$ cat src/rtl/lane_collision_detect.sv
// Per-lane frog/car collision detector: debounces pixel overlap at the frog's position
// over CONFIRM consecutive cycles and latches a sticky hit until reset.
module lane_collision_detect #(
  parameter logic [3:0]  LANE_ROW = 4'd10,
  parameter int unsigned CONFIRM  = 2
) (
  input  logic        clk,
  input  logic        reset,
  input  logic        enable,
  input  logic [15:0] lane_pixels,
  input  logic [3:0]  frog_row,
  input  logic [3:0]  frog_col,
  input  logic        frog_valid,
  output logic        hit,
  output logic        hit_pulse,
  output logic        frog_on_lane
);

  localparam logic [3:0] ConfirmVal = 4'(CONFIRM);

  typedef enum logic [1:0] {StClear, StConfirm, StHit} state_e;

  state_e     state_q;
  logic [3:0] cnt_q;
  logic       overlap;

  assign overlap = enable & frog_valid & (frog_row == LANE_ROW) & lane_pixels[frog_col];

  always_ff @(posedge clk) begin
    if (reset) begin
      state_q      <= StClear;
      cnt_q        <= 4'd0;
      hit          <= 1'b0;
      hit_pulse    <= 1'b0;
      frog_on_lane <= 1'b0;
    end else begin
      frog_on_lane <= frog_valid & (frog_row == LANE_ROW);
      hit_pulse    <= 1'b0;
      case (state_q)
        StClear: begin
          if (overlap) begin
            if (ConfirmVal == 4'd1) begin
              state_q   <= StHit;
              hit       <= 1'b1;
              hit_pulse <= 1'b1;
            end else begin
              state_q <= StConfirm;
              cnt_q   <= 4'd1;
            end
          end else begin
            cnt_q <= 4'd0;
          end
        end
        StConfirm: begin
          // Any gap in overlap restarts the debounce from scratch.
          if (!overlap) begin
            state_q <= StClear;
            cnt_q   <= 4'd0;
          end else if (cnt_q + 4'd1 == ConfirmVal) begin
            state_q   <= StHit;
            hit       <= 1'b1;
            hit_pulse <= 1'b1;
          end else begin
            cnt_q <= cnt_q + 4'd1;
          end
        end
        StHit: begin
          state_q <= StHit;
        end
        default: begin
          state_q <= StClear;
          cnt_q   <= 4'd0;
        end
      endcase
    end
  end

endmodule
$ cat config.mk
export PLATFORM = ihp-sg13g2
export DESIGN_NAME = lane_collision_detect
export DESIGN_NICKNAME = d
export VERILOG_FILES = /design/src/rtl/lane_collision_detect.sv
export SDC_FILE = /design/constraint.sdc
export NUM_CORES = 1
export LEC_CHECK = 0
export ABC_CLOCK_PERIOD_IN_PS = 1600
export BUFFER_PORTS_ARGS = -buffer_cell sg13g2_buf_2
export CORE_AREA = 20 20 83 86
export CTS_CLUSTER_SIZE = 4
export DETAILED_ROUTE_END_ITERATION = 6
export DIE_AREA = 0 0 103 106
export PLACE_DENSITY = 0.6
export REMOVE_ABC_BUFFERS = 1
export SYNTH_ARGS = -nofsm -noshare
export SYNTH_HDL_FRONTEND = slang
export SYNTH_SLANG_ARGS = --single-unit
$ cat constraint.sdc
create_clock -name clk -period 1.6 [get_ports clk]
set_clock_uncertainty 0.05 [all_clocks]
set_input_delay 0.32 -clock clk [delete_from_list [all_inputs] [get_ports clk]]
set_output_delay 0.32 -clock clk [all_outputs]
set_load 0.03 [all_outputs]
==> metrics.txt, run 1 <==
Metal3 wire length=740 um; clk sinks=9; MaxCap Viol Count=0; # Post-CTS Setup Buffers=0; CTS Root Cell=buf_2; Ports=31; IO Port Bufs=30; Max Slew Vio Count=0; Reg clk slew, reported paths=60 ps; CP Class=in -> reg; Detailed Place HPWL=2190 um; TNS Setup=0 ps; Post-route DRC=0; CP max stage delay=200 ps; worst skew pair latency=160 ps; CP top delay family=compound AO/OA/AOI/OAI gates; largest family of logic cells by synthesized area=simple AND/OR/NAND/NOR gates; Routed WL=2490 um; Resized cells post-CTS=0; n_diodes=0; CP endpoint kind=register; average wire per standard cell=22.7 um; CTS tree=done; worst-margin pin slew=281 ps; final hold viol count=0; pins over their fanout limit=0; power per cell area=305 nW/um2; post-synthesis mux area share=11.8%; Mapped Area=1100 um2; leading cell types in the layout, fill and taps excluded=buf_2 (33), dfrbpq_1 (9), tiehi (9); simple-gate share of the synthesized area=30.2%; Num CTS Buffers=3; GP Congestion=0.457; # setup viols final=0; RSZ-0062 raised after global routing=no; worst hold path type=reg -> reg; f_max=741 MHz; Worst Path Required=1560 ps; dpl ws=80.2 ps; Synth warnings=1; initial core utilization=29.3%; placed insts=106; CTS H-tree lvls=1; Post-CTS Hold Fix Bufs=0; largest vdd supply drop=0.00134 V; Chip Height=106 um; Cells after Synth=69; total leakage power=148 nW; routed via count=576; XOR/XNOR share of the synthesized area=2.63%; Critical-path top delay cell=or4_1; antenna violations before repair=0; GRT Total Usage=3.36%; Min Hold Slack=268 ps; num rows=16; Nets=139; DRT Pass-1 Iters=4; maximum root-to-sink buffer count=2; compound-gate portion of the synthesized area=9.03%; first-pass GRT wire length=3840 um; period utilization=84.3%; Core Footprint=3770 um2; critical path startpoint category=input pin; crit-path max FO=7; final setup margin=251 ps; commonest non-fill, non-tap cell in the layout=buf_2; share of layout cells above drive strength 1=32.7%; Yosys reg bits=9; pin count of the biggest net entering global routing=8; Final min period=1350 ps; status=finished, final reports clean; Overflow after GRT=0; die width=103 um; area of the die=10900 um2; overall power=443 uW; via count of the first global-routing pass=584; vias per std cell=5.24; CP bufs+invs=1; Routed Antenna Nets=0; wl on Metal2=1730 um; ys flop type=dfrbpq_1; Post-Syn Area per Cell=16.0 um2; synth-to-layout area growth=31.5%; critical path cell sequence=buf_2 > nand3b_1 > or4_1 > nor4_2 > a22oi_1 > a21o_1 > a221oi_1; Metal4 WL=24 um; Non-Filler Instances=110; well-tap cell count=0; Max-slew headroom=88.8%; Worst Path Arrival=1310 ps; post-synth cell types=28; part of the Yosys area used for sequential elements=39.9%; DR iter-0 viols=27
[path summary, 6_finish.rpt]
kind,start,to,slack (ps),cells after the start
worst max-delay path,frog_row[2],cnt_q[0],250,7
worst min-delay path,state_q[0],cnt_q[0],270,1
worst max register to register,state_q[1],cnt_q[0],360,5
worst min register to register,state_q[0],cnt_q[0],270,1
[routing by layer]
layer	up-vias	part of all wire [%]	track usage, %
Metal4	0	0.96	0
Metal5	-	0	0
Metal2	245	69	11.1
Metal1	323	-	-
Metal3	8	30	3.55
[area by class of cell]
class / instances / area [um2]
fillers: 259 / 2320
multi-input cells: 50 / 593
flip-flops and latches: 9 / 441
repair buffers: 30 / 272
tie cells: 9 / 65.3
inverters: 8 / 49.0
clock buffers: 3 / 27.2
clock inverters: 1 / 5.44
[metrics by stage]
step | utilization, % | cell area, um2
4_1_cts | 38.5 | 1450
3_5_place_dp | 37.6 | 1420
5_1_grt | 38.5 | 1450
2_1_floorplan | - | 1150
6_report | 38.5 | 1450
3_3_place_gp | 37.6 | 1420
[sequential cells by signal, indices dropped and copies added, names as in the netlist]
register and count:
cnt_q 4, frog_on_lane 1, state_q 2, hit 1, hit_pulse 1
[cell usage after synthesis (2+ instances only)]
cell type | number | area, um2
mux2_1 | 3 | 54.4
inv_1 | 7 | 38.1
xnor2_1 | 2 | 29.0
o21ai_1 | 3 | 27.2
nor2_1 | 5 | 36.3
nor3_1 | 4 | 36.3
nor2b_1 | 2 | 18.1
nand2b_1 | 4 | 36.3
mux4_1 | 2 | 76.2
nor4_1 | 2 | 21.8
a21o_1 | 3 | 38.1
nand2_1 | 4 | 29.0
and2_1 | 4 | 36.3
dfrbpq_1 | 9 | 441
nand3_1 | 2 | 18.1
[worst reg2reg max path: cells and delay by family, from the launching register on]
kind	cells	stage delay (ps)
AND/OR/NAND/NOR	2	370
AO/OA/AOI/OAI	3	480
flip-flops	1	190
[power breakdown]
group          total (mW)  switching, mW  internal, mW
Combinational      0.0522         0.0210        0.0312
Clock              0.0878         0.0486        0.0391
Sequential          0.303       0.000179         0.303
Total               0.443         0.0698         0.373
[cells by family (layout without fill, tap and decap cells)]
logic type | after synthesis | after routing
AOI/OAI and AO/OA | 9 | 9
xor gates and xnor gates | 2 | 2
buffers and inverters | 9 | 42
DFF | 9 | 9
muxes | 5 | 5
other | 1 | 9
and+or+nand+nor | 34 | 34
Power figures use the tool's default switching activity.
==> run 2, diff against run 1 <==
--- a/config.mk
+++ b/config.mk
@@ -5,7 +5,7 @@
 export SDC_FILE = /design/constraint.sdc
 export NUM_CORES = 1
 export LEC_CHECK = 0
-export ABC_CLOCK_PERIOD_IN_PS = 1600
+export ABC_CLOCK_PERIOD_IN_PS = 1300
 export BUFFER_PORTS_ARGS = -buffer_cell sg13g2_buf_2
 export CORE_AREA = 20 20 83 86
 export CTS_CLUSTER_SIZE = 4
==> constraint.sdc (replaced) <==
create_clock -name clk -period 1.3 [get_ports clk]
set_clock_uncertainty 0.05 [all_clocks]
set_input_delay 0.26 -clock clk [delete_from_list [all_inputs] [get_ports clk]]
set_output_delay 0.26 -clock clk [all_outputs]
set_load 0.03 [all_outputs]
==> metrics.txt, run 2 (same netlist as run 1, synthesis figures left out) <==
via count of the first global-routing pass=574 (-1.7%); RSZ-0062 raised after global routing=yes; Overflow after GRT=0 (unchanged); Reg clk slew, reported paths=50 ps (about the same); total leakage power=145 nW (-1.9%); DRT Pass-1 Iters=4 (unchanged); max FFs per register=4 (unchanged); Worst Path Arrival=1210 ps (-100 ps); Ports=31 (unchanged); worst-margin pin slew=219 ps (-62.1 ps); overall power=547 uW (+23%); CTS tree=done; antenna violations before repair=0 (unchanged); # setup viols final=0 (unchanged); num rows=16 (unchanged); worst skew pair latency=150 ps (about the same); synth-to-layout area growth=36.1%; GP Congestion=0.460 (+0.66%); CTS H-tree lvls=1 (unchanged); maximum root-to-sink buffer count=2 (unchanged); Worst Setup EP=cnt_q[0]; placed inst area=1450 um2 (+2.0%); Detailed Place HPWL=2160 um (-1.7%); Critical-path top delay cell=or4_1; crit-path max FO=7 (unchanged); largest vdd supply drop=0.00669 V (+400%); Max Slew Vio Count=0 (unchanged); period utilization=96.4%; pin count of the biggest net entering global routing=8 (unchanged); largest reg by FF count=cnt_q; CP Class=in -> reg; critical path cell sequence=buf_2 > nand2b_1 > or4_1 > nor4_2 > a22oi_1 > buf_4 > a21o_1 > a221oi_1; Max-slew headroom=91.3% (+2.5 points); CTS Root Cell=buf_2; clk sinks=9 (unchanged); FF/Latch Area=441 um2 (unchanged); busiest grt layer=Metal2; n_diodes=0 (unchanged); f_max=798 MHz; Core Footprint=3770 um2 (unchanged); worst r2r path cells=6 (+1); die width=103 um (unchanged); initial core utilization=29.3% (unchanged); final hold viol count=0 (unchanged); status=finished, final reports clean; pins over their fanout limit=0 (unchanged); post-route cell area=1500 um2 (+3.5%); Nets=143 (+2.9%); Metal3 usage=3.39% (-0.16 points); leading cell types in the layout, fill and taps excluded=buf_2 (32), dfrbpq_1 (9), tiehi (9); Worst Path Required=1260 ps (-300 ps); Routed Antenna Nets=0 (unchanged); GRT Total Usage=3.39% (+0.029 points); Chip Height=106 um (unchanged); Setup crit start=frog_row[0]; worst hold path type=in -> reg; CP max stage delay=220 ps (+20 ps); fillcell total=256 (-1.2%); Post-CTS Hold Fix Bufs=0 (unchanged); MaxCap Viol Count=0 (unchanged); Post-route DRC=0 (unchanged); CP endpoint kind=register; hold path depth=2 (+1); placed insts=109 (+2.8%); IO Port Bufs=30 (unchanged); Routed WL=2580 um (+3.4%); largest registers=cnt_q (4), state_q (2); well-tap cell count=0 (unchanged); r2r endpoint=cnt_q[0]; first-pass GRT wire length=3920 um (+2.1%); TNS Setup=0 ps (unchanged); R2R Setup Slk=80 ps (-280 ps); GR Util Metal4=0% (unchanged); commonest non-fill, non-tap cell in the layout=buf_2; area of the die=10900 um2 (unchanged); vias per std cell=5.24 (about the same); power per cell area=364 nW/um2 (+19%); Final min period=1250 ps; average wire per standard cell=22.6 um (-0.22%); routed via count=597 (+3.6%); area used by multi-input combinational logic=593 um2 (unchanged); critical path startpoint category=input pin; Critical R2R Launch=state_q[1]; DR iter-0 viols=19 (-30%); Min Hold Slack=236 ps (-31.5 ps); Num CTS Buffers=3 (unchanged); Metal2 Use GR=11.4% (+0.37 points); Non-Filler Instances=114 (+3.6%); share of layout cells above drive strength 1=32.5% (-0.27 points)
run 2: changes by cell type in the layout (fill, tap and decap cells not counted):
| cell | change |
|---|---|
| buf_1 | +3 |
| buf_2 | -1 |
| buf_4 | +1 |
| buf_8 | +1 |
run 2: worst min-delay path by stage:
stage	slack (ps)	from	endpoint
2_1_floorplan	220	state_q[0]	cnt_q[0]
3_3_place_gp	250	state_q[0]	cnt_q[0]
3_5_place_dp	240	state_q[0]	cnt_q[0]
4_1_cts	230	reset	frog_on_lane
5_1_grt	250	reset	frog_on_lane
6_report	240	reset	frog_on_lane
run 2: area by class of cell:
| class | instances | share of cell area, % |
|---|---|---|
| tie | 9 | 4.34 |
| clock inverter | 1 | 0.362 |
| timing repair buffer | 34 | 21.5 |
| multi-input combinational | 50 | 39.4 |
| inverter | 8 | 3.26 |
| clock buffer | 3 | 1.81 |
| sequential | 9 | 29.3 |
run 2: timing repair:
item,CTS,global route
gates resized for setup,0,1
setup endpoints to repair,0,3
setup buffers,0,1
run 2: power by group:
part	switching (mW)	internal (mW)	total, mW
registers	0.000239	0.373	0.373
clock network	0.0584	0.0481	0.107
logic	0.0258	0.0415	0.0673
run 2: critical path: cells and delay by family:
family | cells | cell delay [ps]
AND/OR/NAND/NOR | 3 | 460
AO/OA/AOI/OAI | 3 | 330
buffers and inverters | 2 | 170
run 2: metrics by stage:
step / setup slack, ps / utilization [%]
after global placement: -59.5 / 38.4
after floorplan: 25.9 / -
after detailed placement: -89.1 / 38.4
final: 46.9 / 39.9
after CTS: 50.0 / 39.3
after global routing: -78.9 / 39.9
run 2: routing by layer:
layer / vias to the layer above / wire [um]
Metal1: 329 / -
Metal2: 254 / 1810
Metal3: 14 / 730
Metal4: 0 / 34
Metal5: - / 0
==> run 3, diff against run 2 <==
--- a/config.mk
+++ b/config.mk
@@ -6,8 +6,9 @@
 export NUM_CORES = 1
 export LEC_CHECK = 0
 export ABC_CLOCK_PERIOD_IN_PS = 1300
-export BUFFER_PORTS_ARGS = -buffer_cell sg13g2_buf_2
+export BUFFER_PORTS_ARGS = -buffer_cell sg13g2_buf_4
 export CORE_AREA = 20 20 83 86
+export CTS_CLUSTER_DIAMETER = 50
 export CTS_CLUSTER_SIZE = 4
 export DETAILED_ROUTE_END_ITERATION = 6
 export DIE_AREA = 0 0 103 106
==> metrics.txt, run 3 (same netlist as run 1, synthesis figures left out) <==
area of the die=10900 um2 (unchanged); crit-path max FO=7 (unchanged); DR iter-0 viols=11 (-8); first-pass GRT wire length=4020 um (+2.6%); CP endpoint kind=register; f_max=805 MHz (+0.88%); vias per std cell=5.04 (-3.7%); Routed WL=2500 um (-3.2%); worst r2r path cells=6 (unchanged); GP Congestion=0.461 (about the same); worst-margin pin slew=220 ps (+0.917 ps); die width=103 um (unchanged); Post-route DRC=0 (unchanged); CP top delay family=simple AND/OR/NAND/NOR gates; Resized cells post-CTS=0 (unchanged); # setup viols final=0 (unchanged); share of layout cells above drive strength 1=33.6% (+1.2 points); DRT Pass-1 Iters=4 (unchanged); largest registers=cnt_q (4), state_q (2); Detailed Place HPWL=2210 um (+2.7%); Metal4 WL=4 um (-88%); total leakage power=142 nW (-2.6%); Critical-path top delay cell=or4_1; wl on Metal2=1740 um (-3.9%); clk sinks=9 (unchanged); Core Footprint=3770 um2 (unchanged); largest reg by FF count=cnt_q; max FFs per register=4 (unchanged); CTS tree=done; period utilization=95.6% (-0.84 points); CTS H-tree lvls=1 (unchanged); status=finished, final reports clean; pins over their fanout limit=0 (unchanged); IO Port Bufs=30 (unchanged); Ports=31 (unchanged); critical path cell sequence=buf_8 > nand3b_1 > or4_1 > nor4_2 > a22oi_1 > buf_4 > nor4_1 > or3_1; Num CTS Buffers=3 (unchanged); CP Class=in -> reg; max layer used=Metal4; CP bufs+invs=2 (unchanged); well-tap cell count=0 (unchanged); hold path depth=2 (unchanged); antenna violations before repair=0 (unchanged); Post-CTS Hold Fix Bufs=0 (unchanged); Max-slew headroom=91.2% (about the same); Worst Path Arrival=1230 ps (+20 ps); RSZ-0062 raised after global routing=yes; GRT Total Usage=3.36% (-0.029 points); synth-to-layout area growth=50.4%; final hold viol count=0 (unchanged); Worst Path Required=1290 ps (+30 ps); initial core utilization=29.3% (unchanged); CP max stage delay=220 ps (about the same); via count of the first global-routing pass=641 (+12%); Final min period=1240 ps (-11.0 ps); pin count of the biggest net entering global routing=8 (unchanged); largest vdd supply drop=0.00162 V (-76%); TNS Setup=0 ps (unchanged); R2R Setup Slk=100 ps (+20 ps); CTS Root Cell=buf_2; post-route cell area=1660 um2 (+10%); num rows=16 (unchanged); Routed Antenna Nets=0 (unchanged); commonest non-fill, non-tap cell in the layout=buf_4; # Post-CTS Setup Buffers=0 (unchanged); n_diodes=0 (unchanged); Reg clk slew, reported paths=50 ps (about the same); worst skew pair latency=150 ps (about the same); leading cell types in the layout, fill and taps excluded=buf_4 (30), dfrbpq_1 (9), tiehi (9); Nets=142 (-0.70%); critical path startpoint category=input pin; power per cell area=338 nW/um2 (-7.1%); placed inst area=1610 um2 (+11%); average wire per standard cell=22.1 um (-2.3%); maximum root-to-sink buffer count=2 (unchanged); Max Slew Vio Count=0 (unchanged); routed via count=570 (-4.5%); Chip Height=106 um (unchanged); CP Depth=8 (unchanged); MaxCap Viol Count=0 (unchanged); Metal3 wire length=749 um (+2.6%); worst hold path type=in -> reg; Overflow after GRT=0 (unchanged)
==> run 3: changes by cell type in the layout (fill, tap and decap cells not counted), sizes merged <==
cell  previous run  this run
buf             37        36
==> run 3: worst reg2reg max path, delay by kind of cell (launching register included) <==
family	cells	stage delay (ps)
AOI/OAI and AO/OA	1	80
buffers and inverters	1	110
and+or+nand+nor	4	650
DFF	1	200
==> run 3: per-stage QoR <==
step | hold WS (ps) | util, % | cells | power, mW | setup WS, ps
floorplan | 220 | - | 76 | 0.406 | 25.9
global placement | 247 | 42.7 | 109 | 0.460 | -62.1
detailed placement | 243 | 42.7 | 109 | 0.461 | -101
CTS | 211 | 43.6 | 113 | 0.562 | 63.8
global route | 212 | 44.0 | 113 | 0.582 | -35.5
finish | 215 | 44.0 | 113 | 0.561 | 57.8
==> run 3: cell type report <==
class | instances | area (um2)
flip-flops and latches | 9 | 441
inverters | 8 | 49.0
tie cells | 9 | 65.3
clock inverters | 1 | 5.44
clock buffers | 3 | 27.2
fillers | 238 | 2110
multi-input cells | 50 | 601
repair buffers | 33 | 474
==> run 3: final timing paths <==
kind,to,startpoint
min,frog_on_lane,reset
max,cnt_q[1],frog_row[2]
max reg2reg,cnt_q[1],state_q[1]
min reg2reg,cnt_q[0],state_q[0]
==> run 3: metal layers <==
metal	vias to the layer above	GRT usage [%]
Metal1	327	-
Metal2	240	10.6
Metal3	3	3.88
Metal4	0	0
Metal5	-	0
==> run 3: power breakdown <==
group / internal (mW) / total, mW / switching, mW
Combinational: 0.0584 / 0.0840 / 0.0256
Sequential: 0.373 / 0.373 / 0.000234
Clock: 0.0480 / 0.104 / 0.0558
Total: 0.480 / 0.561 / 0.0817
